<file path="src/rtl/i2c_target_regs.sv">
// rtl/i2c_target_regs.sv - I2C target with 8-bit register pointer and write strobes
// Read path (RDATA/RDATA_ACK) is built only when I2C_TARGET_READ_EN is defined.
module i2c_target_regs #(
   parameter logic [6:0] ADDR        = 7'h10,
   parameter int         N_REGS      = 32,
   parameter int         SYNC_STAGES = 2
) (
   input  logic       clk,
   input  logic       rst,
   input  logic       scl_in,
   input  logic       sda_in,
   output logic       sda_out,
   output logic       reg_wr_valid,
   output logic [7:0] reg_wr_addr,
   output logic [7:0] reg_wr_data,
   output logic [7:0] reg_rd_addr,
   input  logic [7:0] reg_rd_data,
   output logic       busy
);

   typedef enum logic [3:0] {
      ST_IDLE, ST_ADDR, ST_ADDR_ACK, ST_PTR, ST_PTR_ACK,
      ST_WDATA, ST_WDATA_ACK, ST_RDATA, ST_RDATA_ACK, ST_IGNORE
   } state_t;

   state_t                 state;
   logic [SYNC_STAGES-1:0] scl_ff, sda_ff;
   logic                   scl_q, sda_q;
   logic                   scl_s, sda_s;
   logic                   scl_rise, scl_fall, start_det, stop_det;
   logic [7:0]             sh, ptr, next_ptr, byte_in;
   logic [3:0]             cnt;
   logic                   addr_match, ptr_ok;

`ifdef I2C_TARGET_READ_EN
   logic rw, mack;
`else
   logic rd_unused;
   assign rd_unused = ^reg_rd_data;
`endif

   assign scl_s = scl_ff[SYNC_STAGES-1];
   assign sda_s = sda_ff[SYNC_STAGES-1];

   // START/STOP need SCL high on both sides of the SDA change, so a
   // simultaneous SCL/SDA change is treated as ordinary data movement.
   assign scl_rise  = scl_s & ~scl_q;
   assign scl_fall  = ~scl_s & scl_q;
   assign start_det = scl_s & scl_q & sda_q & ~sda_s;
   assign stop_det  = scl_s & scl_q & ~sda_q & sda_s;

   assign byte_in     = {sh[6:0], sda_s};
   assign addr_match  = (sh[7:1] == ADDR);
   assign ptr_ok      = ({1'b0, sh} < 9'(N_REGS));
   assign next_ptr    = ({1'b0, ptr} == 9'(N_REGS - 1)) ? 8'd0 : ptr + 8'd1;
   assign reg_rd_addr = ptr;

   always_ff @(posedge clk) begin
      if (rst) begin
         scl_ff       <= '1;
         sda_ff       <= '1;
         scl_q        <= 1'b1;
         sda_q        <= 1'b1;
         state        <= ST_IDLE;
         sda_out      <= 1'b1;
         reg_wr_valid <= 1'b0;
         reg_wr_addr  <= 8'd0;
         reg_wr_data  <= 8'd0;
         busy         <= 1'b0;
         ptr          <= 8'd0;
         sh           <= 8'd0;
         cnt          <= 4'd0;
`ifdef I2C_TARGET_READ_EN
         rw           <= 1'b0;
         mack         <= 1'b0;
`endif
      end else begin
         scl_ff       <= {scl_ff[SYNC_STAGES-2:0], scl_in};
         sda_ff       <= {sda_ff[SYNC_STAGES-2:0], sda_in};
         scl_q        <= scl_s;
         sda_q        <= sda_s;
         reg_wr_valid <= 1'b0;
         if (start_det) begin
            state   <= ST_ADDR;
            cnt     <= 4'd0;
            sda_out <= 1'b1;
            busy    <= 1'b1;
         end else if (stop_det) begin
            state   <= ST_IDLE;
            sda_out <= 1'b1;
            busy    <= 1'b0;
         end else begin
            case (state)
               ST_ADDR, ST_PTR, ST_WDATA: begin
                  if (scl_rise && cnt != 4'd8) begin
                     sh  <= byte_in;
                     cnt <= cnt + 4'd1;
                     if (state == ST_WDATA && cnt == 4'd7) begin
                        reg_wr_valid <= 1'b1;
                        reg_wr_addr  <= ptr;
                        reg_wr_data  <= byte_in;
                     end
                  end else if (scl_fall && cnt == 4'd8) begin
                     cnt <= 4'd0;
                     if (state == ST_ADDR) begin
`ifdef I2C_TARGET_READ_EN
                        rw <= sh[0];
                        if (addr_match) begin
`else
                        if (addr_match && !sh[0]) begin
`endif
                           sda_out <= 1'b0;
                           state   <= ST_ADDR_ACK;
                        end else begin
                           state <= ST_IGNORE;
                        end
                     end else if (state == ST_PTR) begin
                        if (ptr_ok) begin
                           ptr     <= sh;
                           sda_out <= 1'b0;
                           state   <= ST_PTR_ACK;
                        end else begin
                           state <= ST_IGNORE;
                        end
                     end else begin
                        ptr     <= next_ptr;
                        sda_out <= 1'b0;
                        state   <= ST_WDATA_ACK;
                     end
                  end
               end
               ST_ADDR_ACK: if (scl_fall) begin
                  cnt <= 4'd0;
`ifdef I2C_TARGET_READ_EN
                  if (rw) begin
                     sh      <= reg_rd_data;
                     sda_out <= reg_rd_data[7];
                     state   <= ST_RDATA;
                  end else begin
                     sda_out <= 1'b1;
                     state   <= ST_PTR;
                  end
`else
                  sda_out <= 1'b1;
                  state   <= ST_PTR;
`endif
               end
               ST_PTR_ACK, ST_WDATA_ACK: if (scl_fall) begin
                  cnt     <= 4'd0;
                  sda_out <= 1'b1;
                  state   <= ST_WDATA;
               end
`ifdef I2C_TARGET_READ_EN
               ST_RDATA: begin
                  if (scl_rise && cnt != 4'd8) begin
                     cnt <= cnt + 4'd1;
                  end else if (scl_fall) begin
                     if (cnt == 4'd8) begin
                        sda_out <= 1'b1;
                        ptr     <= next_ptr;
                        state   <= ST_RDATA_ACK;
                     end else begin
                        sda_out <= sh[6];
                        sh      <= {sh[6:0], 1'b0};
                     end
                  end
               end
               ST_RDATA_ACK: begin
                  if (scl_rise) begin
                     mack <= ~sda_s;
                  end else if (scl_fall) begin
                     cnt <= 4'd0;
                     if (mack) begin
                        sh      <= reg_rd_data;
                        sda_out <= reg_rd_data[7];
                        state   <= ST_RDATA;
                     end else begin
                        state <= ST_IGNORE;
                     end
                  end
               end
`endif
               default: ;
            endcase
         end
      end
   end

endmodule

</file>
<file path="config.mk">
export PLATFORM = ihp-sg13g2
export DESIGN_NAME = i2c_target_regs
export DESIGN_NICKNAME = d
export VERILOG_FILES = /design/src/rtl/i2c_target_regs.sv
export SDC_FILE = /design/constraint.sdc
export NUM_CORES = 1
export LEC_CHECK = 0
export ABC_CLOCK_PERIOD_IN_PS = 2600
export BUFFER_PORTS_ARGS = -buffer_cell sg13g2_buf_2
export CELL_PAD_IN_SITES_DETAIL_PLACEMENT = 1
export CELL_PAD_IN_SITES_GLOBAL_PLACEMENT = 2
export CORE_MARGIN = 22
export CORE_UTILIZATION = 30
export DETAILED_ROUTE_END_ITERATION = 6
export PLACE_DENSITY_LB_ADDON = 0.1
export SETUP_SLACK_MARGIN = 0.3
export SYNTH_ARGS = -nofsm -noshare
export SYNTH_HDL_FRONTEND = slang
export SYNTH_SLANG_ARGS = --single-unit
</file>
<file path="constraint.sdc">
create_clock -name clk -period 2.6 [get_ports clk]
set_input_delay 0.13 -clock clk [delete_from_list [all_inputs] [get_ports clk]]
set_output_delay 0.13 -clock clk [all_outputs]
set_load 0.005 [all_outputs]
</file>
; ---- Yosys cells after proc, flatten, opt, wreduce, memory -nomap -nowiden
; Cells that the tools add are included.
[word_totals]
word_cells = 108
register_bits = 49
in_bits = 12
out_inout_bits = 27
[classes]
n_mux = 29
eq_ne = 24
order_cmp = 1
addsub = 2
reduce_logical = 22
bitwise_logic = 16
[ops]
columns = operator, n
row1 = two-way mux 4 bit, 11
row2 = two-way mux 8 bit, 3
row3 = inequality test 4 bit (second input constant), 6
row4 = == test 4 x 3 -> 1 bit (second input constant), 4
row5 = AND reduction 5 bit, 3
row6 = two-way mux 1 bit, 12
row7 = case mux 4 bit (3 select lines), 1
row8 = inequality test 2 bit (second input constant), 5
row9 = inverter 1 bit, 9
row10 = OR reduction 3 bit, 3
row11 = adder 8 x 1 -> 8 bit (second input constant), 1
row12 = == test 4 x 2 -> 1 bit (second input constant), 2
row13 = == test 8 x 5 -> 1 bit (second input constant), 1
row14 = less-than comparator 8 x 6 -> 1 bit (second input constant), 1
row15 = case mux 4 bit (2 select lines), 1
row16 = AND reduction 4 bit, 2
row17 = bitwise AND 1 bit, 7
row18 = == test 7 x 5 -> 1 bit (second input constant), 1
row19 = AND reduction 7 bit, 1
row20 = inequality test 3 bit (second input constant), 2
row21 = AND reduction 6 bit, 1
row22 = nonzero test 5 bit, 1
row23 = OR reduction 5 bit, 1
row24 = adder 4 x 1 -> 4 bit (second input constant), 1
row25 = other kinds (9), 14

; ---- Longest topological paths before layout
; Gate-level depths: netlist of run 1.
[logic_depth]
word_depth = 9
mapped_depth = 8
ltp_nobuf = 5

; ---- Worst setup path after synthesis of run 1
; Ideal clock, no wire load.
[synth_path]
path_kind = register -> register
from = register cnt[0]
to = register reg_wr_data[6]
path_buffers = 2
arrival_time_ns = 0.980
path_stages_with_launch = 8
setup_time_ns = 0.126
required_time_ns = 2.474
slack_ns = 1.494
period_less_slack_ns = 1.106
path_cell_list = dfrbpq_1 nand3_1 nor4_2 and2_1 buf_8 buf_16 nand2_2 a21oi_2
[synth_between]
elab_chain_cells = 3
word_cells_on_any_way = 5
classes_between = eq/ne: 2 / reduce/logical: 3
[synth_lines]
columns = item, line
row1 = from (decl), 32  ; logic [3:0] cnt;
row2 = from (signal assigned), 97  ; cnt <= cnt + 4'd1;
row3 = inequality test 4 bit or == test 4 x 3 -> 1 bit (tied branches), "95, 98"
row4 = logical AND 1 bit (on tied branches), "95, 98"
row5 = AND reduction 5 bit (no line) (*), -
row6 = to (signal assigned), 101  ; reg_wr_data <= byte_in;
row7 = to (decl), 15  ; output logic [7:0] reg_wr_data,
; Mark *: on every way between the ends. The rest lies on a longest branch, timed or not.
; A chain may end at the register's enable or synchronous reset.

; ---- Worst setup path after layout of run 1
[layout_path]
from = register cnt[0]
to = register reg_wr_data[1]
; The elaborated chain is that of the path after synthesis.

==> run_summary.xml, run 1 <==
<?xml version="1.0" encoding="UTF-8"?>
<metrics>
  <group name="global_routing">
    <metric name="grt_overflow_total" unit="">0</metric>
    <metric name="vias_in_the_first_global_route" unit="">2231</metric>
    <metric name="groute.usage.overall" unit="%">4.44</metric>
    <metric name="grt_antenna_before_repair" unit="">0</metric>
    <metric name="first_pass_grt_wire_length" unit="mm">14.3</metric>
    <metric name="largest_net_degree_at_the_start_of_global_routing" unit="">9</metric>
  </group>
  <group name="sta">
    <metric name="max_freq" unit="MHz">663</metric>
    <metric name="slew_headroom" unit="%">83.3</metric>
    <metric name="min_period" unit="ns">1.51</metric>
    <metric name="number_of_max_fanout_violations_in_the_final_report" unit="">0</metric>
    <metric name="tightest_slew" unit="ns">0.418</metric>
    <metric name="rsz_0062_raised_after_global_routing" unit="">no</metric>
    <metric name="fin_skew" unit="ns">0.00780</metric>
    <metric name="min_period_over_period" unit="%">58.1</metric>
    <metric name="setup_violations" unit="">0</metric>
    <metric name="timing.final.max_slew_violations" unit="">0</metric>
    <metric name="timing.setup.tns" unit="ns">0</metric>
    <metric name="timing.final.hold_violations" unit="">0</metric>
  </group>
  <group name="floorplanning">
    <metric name="design.portCount" unit="">39</metric>
    <metric name="floorplan.tapcells" unit="">0</metric>
    <metric name="die_width" unit="um">170</metric>
    <metric name="placement_rows" unit="">33</metric>
    <metric name="coreArea" unit="mm^2">0.0156</metric>
    <metric name="starting_utilization_of_the_core_area" unit="%">30.3</metric>
    <metric name="floorplan.die.height" unit="um">170</metric>
    <metric name="design.die.area" unit="mm^2">0.0288</metric>
  </group>
  <group name="detailed_routing">
    <metric name="antenna_violating_nets_post_route" unit="">0</metric>
    <metric name="wirelength" unit="mm">9.04</metric>
    <metric name="routedLengthmetal2" unit="mm">4.71</metric>
    <metric name="num_vias" unit="">2032</metric>
    <metric name="highest-signal-layer" unit="">Metal4</metric>
    <metric name="drc_errors" unit="">0</metric>
    <metric name="detail_route.wl_per_cell" unit="um">23.6</metric>
    <metric name="drt-vias-per-instance" unit="">5.31</metric>
    <metric name="metal3_length" unit="mm">4.25</metric>
    <metric name="detailedRoute.firstPassIterationCount" unit="">4</metric>
    <metric name="initialDrtViolationCount" unit="">69</metric>
    <metric name="dr_wl_metal4" unit="um">85</metric>
  </group>
  <group name="finish">
    <metric name="most-common-layout-cells" unit="">nand2_1, dfrbpq_1, tiehi</metric>
    <metric name="final_net_count" unit="">390</metric>
    <metric name="antenna_cells" unit="">0</metric>
    <metric name="fillers" unit="">1166</metric>
    <metric name="final_cell_count_no_fill" unit="">383</metric>
    <metric name="layout_cell_share_with_drive_strength_beyond_1" unit="%">17.0</metric>
    <metric name="synthToLayoutAreaGrowth" unit="%">13.9</metric>
  </group>
  <group name="clock_network">
    <metric name="ctsHoldBuffers" unit="">0</metric>
    <metric name="cts.htree.levels" unit="">3</metric>
    <metric name="cts_root_buf" unit="">buf_4</metric>
    <metric name="cts_tree" unit="">built</metric>
    <metric name="cts_resized" unit="">0</metric>
    <metric name="tritoncts.num_buffers" unit="">9</metric>
    <metric name="clk-insertion-delay-late" unit="ns">0.24</metric>
    <metric name="worst_case_clock_buffer_depth" unit="">2</metric>
    <metric name="clock_sink_count" unit="">49</metric>
    <metric name="cts.reportedPaths.clkPinSlew" unit="ns">0.05</metric>
    <metric name="cts.repair_timing.setup_buffer_count" unit="">0</metric>
  </group>
  <group name="worst_setup_path">
    <metric name="critical_path.cell_chain" unit="">nand3_1 -&gt; nor4_2 -&gt; and2_1 -&gt; buf_1 -&gt; nand2_2 -&gt; a21oi_2</metric>
    <metric name="end_kind" unit="">flip-flop</metric>
    <metric name="start_point_of_the_critical_path" unit="">cnt[0]</metric>
    <metric name="regToRegStartpoint" unit="">cnt[0]</metric>
    <metric name="timing.critical_path.arrival" unit="ns">1.62</metric>
    <metric name="timing.setup.critical_path_class" unit="">reg2reg</metric>
    <metric name="crit_end" unit="">reg_wr_data[1]</metric>
    <metric name="crit_family" unit="">simple AND/OR/NAND/NOR gates</metric>
    <metric name="rr_worst_depth" unit="">6</metric>
    <metric name="cp_data_required_time" unit="ns">2.71</metric>
    <metric name="largest_incremental_delay_on_the_critical_path" unit="ns">0.28</metric>
    <metric name="setup.worst_path.start_class" unit="">flip-flop</metric>
    <metric name="worstPathBufferInverterCount" unit="">1</metric>
    <metric name="crit_slowest_cell" unit="">dfrbpq_1</metric>
    <metric name="worstPathMaxFanout" unit="">8</metric>
    <metric name="timing.critical_path.depth" unit="">6</metric>
    <metric name="rrSetupSlack" unit="ns">1.09</metric>
    <metric name="reg2reg_to" unit="">reg_wr_data[1]</metric>
  </group>
  <group name="logic_synthesis">
    <metric name="synthesis.area" unit="mm^2">0.00474</metric>
    <metric name="synth.lib_cells_used.distinct" unit="">34</metric>
    <metric name="post_synth_mux_area_share" unit="%">1.53</metric>
    <metric name="synth_compound_area_share" unit="%">14.7</metric>
    <metric name="yosys_most_used_dff" unit="">dfrbpq_1</metric>
    <metric name="netlist_instances" unit="">287</metric>
    <metric name="ys_warn_count" unit="">1</metric>
    <metric name="synth-seq-cells" unit="">49</metric>
    <metric name="synth_sequential_area_ratio" unit="%">50.6</metric>
    <metric name="syn-mean-instance-area" unit="um^2">16.5</metric>
    <metric name="synth_comb_area_leader" unit="">simple AND/OR/NAND/NOR gates</metric>
    <metric name="synthSimpleGateAreaFrac" unit="%">25.9</metric>
    <metric name="synth-xor-area-share" unit="%">0.612</metric>
  </group>
  <group name="power_and_ir_drop">
    <metric name="ir_drop" unit="V">0.00449</metric>
    <metric name="pwr_density_cell" unit="mW/mm^2">253</metric>
    <metric name="static_power_due_to_leakage" unit="nW">621</metric>
  </group>
  <group name="placed_design">
    <metric name="dpl.hpwl" unit="mm">6.91</metric>
    <metric name="port-buffer-count" unit="">30</metric>
    <metric name="routabilityCongestion" unit="">0.473</metric>
    <metric name="placed_cells" unit="">367</metric>
  </group>
  <group name="worst_hold_path">
    <metric name="min_path_type" unit="">in2reg</metric>
    <metric name="timing.hold.worst.start" unit="">scl_in</metric>
  </group>
  <group name="outcome">
    <metric name="status" unit="">finished clean</metric>
  </group>
  <group name="job">
    <metric name="maxCapViolCount" unit="">0</metric>
  </group>
</metrics>
==> cells in the mapped netlist (all sizes together) (7+ instances only) <==
cell	instances	area share (%)
a21oi	43	9.4
buf	14	5.2
nor2b	12	2.4
nor2	18	2.8
or2	8	1.5
inv	10	1.1
o21ai	18	3.4
nand2	60	10
dfrbpq	49	51
and2	7	1.3
nand3	8	1.5
==> metal layers <==
layer   track usage [%]  vias to the layer above
Metal2             10.6                      877
Metal5                0                        -
Metal1                -                     1143
Metal3             7.43                       12
Metal4            0.111                        0
==> area by class of cell <==
cell class / count / area [um^2] / share of cell area [%]
sequential: 49 / 2400 / 44.5
clock buffer: 9 / 131 / 2.42
inverter: 10 / 54.4 / 1.01
tie: 49 / 356 / 6.59
timing repair buffer: 46 / 388 / 7.19
clock inverter: 7 / 38.1 / 0.706
multi-input combinational: 213 / 2030 / 37.6
==> sequential cells by signal, indices dropped and copies added (netlist names) <==
name,cells
reg_rd_addr,8
reg_wr_addr,8
reg_wr_data,8
sh,8
cnt,4
state,4
scl_ff,2
sda_ff,2
busy,1
reg_wr_valid,1
scl_q,1
sda_out,1
sda_q,1
==> worst min path at each step <==
stage	endpoint	slack [ns]	cells after the start
finish	scl_ff[0]	0.06	2
global route	scl_ff[0]	0.03	2
CTS	scl_ff[0]	0.04	2
detailed placement	sda_ff[1]	0.27	1
global placement	scl_ff[1]	0.27	1
floorplan	scl_ff[0]	0.24	1
==> stage by stage <==
step / power [W] / area, um^2 / util, % / setup slack [ns] / hold WS, ns
floorplan: 0.00105 / 5090 / - / 1.49 / 0.235
global placement: 0.00106 / 5230 / 33.5 / 1.10 / 0.270
detailed placement: 0.00106 / 5230 / 33.5 / 1.07 / 0.275
CTS: 0.00139 / 5400 / 34.5 / 1.04 / 0.0426
global route: 0.00142 / 5400 / 34.5 / 0.927 / 0.0328
finish: 0.00137 / 5400 / 34.5 / 1.09 / 0.0597
==> logic make-up (layout without fill, tap and decap cells) <==
group | count (synthesis) | after routing
AO/OA/AOI/OAI | 68 | 68
XOR/XNOR | 2 | 2
buffers and inverters | 24 | 72
flip-flops | 49 | 49
multiplexers | 4 | 4
other | 1 | 49
AND/OR/NAND/NOR | 139 | 139
==> where the power goes <==
group | internal, W | switching [W]
Sequential | 0.00101 | 0.00000316
Combinational | 0.00000934 | 0.0000255
Clock | 0.000136 | 0.000183
No activity file was read; power rests on OpenSTA's default activity.
==> run 2, diff against run 1 <==
Settings changed: ABC_CLOCK_PERIOD_IN_PS 2600 to 1270.
Clock period 2.6 ns to 1.27 ns, I/O delays scaled along.
==> run 2 against run 1 <==
Net effect:
- power increased by 110%
- core utilization rose by 4.6 points
- first-iteration DRC count decreased by 4.3%
- via count rose by 9.0%
- non-clock buffer count rose by 52
- global-route usage up 0.26 points
- clock-buffer cell count unchanged
==> run_summary.xml, run 2 (synthesized netlist as in run 1, its figures left out) <==
<?xml version="1.0" encoding="UTF-8"?>
<metrics>
  <group name="outcome">
    <metric name="status" unit="">finished clean</metric>
  </group>
  <group name="worst_setup_path">
    <metric name="worstPathMaxFanout" unit="">5</metric>
    <metric name="reg2reg_to" unit="">state[1]</metric>
    <metric name="end_kind" unit="">flip-flop</metric>
    <metric name="cp_data_required_time" unit="ns">1.40</metric>
    <metric name="rrSetupSlack" unit="ns">0.14</metric>
    <metric name="timing.setup.critical_path_class" unit="">reg2reg</metric>
    <metric name="setup.worst_path.start_class" unit="">flip-flop</metric>
    <metric name="rr_worst_depth" unit="">6</metric>
    <metric name="timing.critical_path.arrival" unit="ns">1.27</metric>
    <metric name="regToRegStartpoint" unit="">scl_ff[1]</metric>
  </group>
  <group name="detailed_routing">
    <metric name="wirelength" unit="mm">9.65</metric>
    <metric name="drt-vias-per-instance" unit="">5.09</metric>
    <metric name="drc_errors" unit="">0</metric>
    <metric name="detailedRoute.firstPassIterationCount" unit="">4</metric>
    <metric name="num_vias" unit="">2214</metric>
    <metric name="detail_route.wl_per_cell" unit="um">22.2</metric>
    <metric name="initialDrtViolationCount" unit="">66</metric>
    <metric name="antenna_violating_nets_post_route" unit="">0</metric>
  </group>
  <group name="finish">
    <metric name="final_net_count" unit="">442</metric>
    <metric name="commonest_non_fill_non_tap_cell_in_the_layout" unit="">tiehi</metric>
    <metric name="fillers" unit="">1143</metric>
    <metric name="most-common-layout-cells" unit="">tiehi, buf_1, dfrbpq_1</metric>
    <metric name="layout_cell_share_with_drive_strength_beyond_1" unit="%">29.2</metric>
    <metric name="synthToLayoutAreaGrowth" unit="%">29.2</metric>
    <metric name="sequential_cell_area" unit="mm^2">0.00241</metric>
    <metric name="area_occupied_by_multi_input_gates" unit="mm^2">0.00217</metric>
    <metric name="final_cell_count_no_fill" unit="">435</metric>
    <metric name="antenna_cells" unit="">0</metric>
  </group>
  <group name="clock_network">
    <metric name="clk-insertion-delay-late" unit="ns">0.24</metric>
    <metric name="cts_root_buf" unit="">buf_4</metric>
    <metric name="worst_case_clock_buffer_depth" unit="">2</metric>
    <metric name="cts.htree.levels" unit="">3</metric>
    <metric name="clock_sink_count" unit="">49</metric>
    <metric name="cts_tree" unit="">built</metric>
    <metric name="cts.reportedPaths.clkPinSlew" unit="ns">0.05</metric>
    <metric name="tritoncts.num_buffers" unit="">9</metric>
  </group>
  <group name="worst_hold_path">
    <metric name="hold_path_depth" unit="">4</metric>
    <metric name="timing.hold.worst.start" unit="">rst</metric>
    <metric name="timing.hold.worst_endpoint" unit="">cnt[3]</metric>
    <metric name="min_path_type" unit="">in2reg</metric>
  </group>
  <group name="sta">
    <metric name="number_of_max_fanout_violations_in_the_final_report" unit="">0</metric>
    <metric name="slew_headroom" unit="%">90.7</metric>
    <metric name="timing.final.hold_violations" unit="">0</metric>
    <metric name="timing.setup.tns" unit="ns">0</metric>
    <metric name="tightest_slew" unit="ns">0.233</metric>
    <metric name="min_period" unit="ns">1.13</metric>
    <metric name="min_period_over_period" unit="%">89.2</metric>
    <metric name="max_freq" unit="MHz">883</metric>
    <metric name="setup_violations" unit="">0</metric>
    <metric name="fin_skew" unit="ns">0.00374</metric>
    <metric name="rsz_0062_raised_after_global_routing" unit="">yes</metric>
    <metric name="timing.final.max_slew_violations" unit="">0</metric>
  </group>
  <group name="floorplanning">
    <metric name="floorplan.die.height" unit="um">170</metric>
    <metric name="design.die.area" unit="mm^2">0.0288</metric>
    <metric name="floorplan.tapcells" unit="">0</metric>
    <metric name="starting_utilization_of_the_core_area" unit="%">30.3</metric>
    <metric name="coreArea" unit="mm^2">0.0156</metric>
    <metric name="placement_rows" unit="">33</metric>
    <metric name="design.portCount" unit="">39</metric>
    <metric name="die_width" unit="um">170</metric>
  </group>
  <group name="placed_design">
    <metric name="dpl.hpwl" unit="mm">7.07</metric>
    <metric name="port-buffer-count" unit="">30</metric>
    <metric name="routabilityCongestion" unit="">0.471</metric>
    <metric name="placed_cells" unit="">384</metric>
  </group>
  <group name="global_routing">
    <metric name="first_pass_grt_wire_length" unit="mm">15.3</metric>
    <metric name="vias_in_the_first_global_route" unit="">2403</metric>
    <metric name="grt_antenna_before_repair" unit="">0</metric>
    <metric name="groute.usage.overall" unit="%">4.70</metric>
    <metric name="largest_net_degree_at_the_start_of_global_routing" unit="">9</metric>
    <metric name="grt_overflow_total" unit="">0</metric>
  </group>
  <group name="power_and_ir_drop">
    <metric name="finalPower" unit="W">0.00281</metric>
    <metric name="pwr_density_cell" unit="mW/mm^2">459</metric>
    <metric name="static_power_due_to_leakage" unit="nW">581</metric>
    <metric name="ir_drop" unit="V">0.0148</metric>
  </group>
  <group name="job">
    <metric name="maxCapViolCount" unit="">0</metric>
  </group>
</metrics>
-- run 2: changes by cell type in the layout (fill, tap and decap cells not counted), sizes merged --
cell and delta:
buf +50, dlygate4sd3 +2
-- run 2: worst max-delay path by stage --
stage	from	endpoint	slack [ns]	cells past startpoint
5_1_grt	scl_ff[1]	state[1]	0.08	6
3_5_place_dp	scl_ff[1]	reg_rd_addr[0]	0.07	5
3_3_place_gp	state[0]	reg_rd_addr[2]	0.09	6
6_report	scl_ff[1]	state[1]	0.14	6
4_1_cts	cnt[1]	reg_rd_addr[0]	0.12	5
2_1_floorplan	scl_ff[1]	reg_rd_addr[0]	0.21	6
-- run 2: what timing repair did --
item	in CTS	in global routing
gates resized for setup	30	17
setup endpoints to repair	42	42
endpoints found under the hold margin	2	0
pin swaps	16	15
setup buffers	20	13
hold buffers	2	0
-- run 2: stage by stage --
step | hold slack, ns | util (%) | setup slack, ns | area, um^2
floorplan | 0.169 | - | 0.208 | 5140
global placement | 0.229 | 34.9 | 0.0872 | 5450
detailed placement | 0.232 | 34.9 | 0.0726 | 5450
CTS | 0.0764 | 38.0 | 0.124 | 5940
global route | 0.0840 | 39.2 | 0.0838 | 6120
finish | 0.0896 | 39.2 | 0.137 | 6120
-- run 2: layer usage --
| metal | GRT usage, % | wire length (um) | up-vias | part of all wire [%] |
|---|---|---|---|---|
| Metal3 | 6.99 | 3970 | 10 | 41 |
| Metal2 | 12.4 | 5660 | 955 | 59 |
| Metal5 | 0 | 0 | - | 0 |
| Metal1 | - | - | 1249 | - |
| Metal4 | 0 | 21 | 0 | 0.22 |
-- run 2: cell type report --
class                           instances  share of cell area (%)
Sequential cell                        49                    39.4
Inverter                               10                   0.889
Timing Repair Buffer                   98                    15.6
Clock buffer                            9                    2.13
Tie cell                               49                    5.81
Clock inverter                          7                   0.622
Multi-Input combinational cell        213                    35.5
-- run 2: critical path, stage by stage, from the launching register on --
cell and delay, ns:
dfrbpq_2 0.19, nand2b_2 0.12, nor4_2 0.20, buf_2 0.14
a21o_2 0.14, mux2_1 0.17, and2_1 0.07
-- run 2: power breakdown --
part | total (W) | switching (W) | internal [W]
logic | 0.0000869 | 0.0000584 | 0.0000285
registers | 0.00207 | 0.00000532 | 0.00207
clock network | 0.000652 | 0.000374 | 0.000278
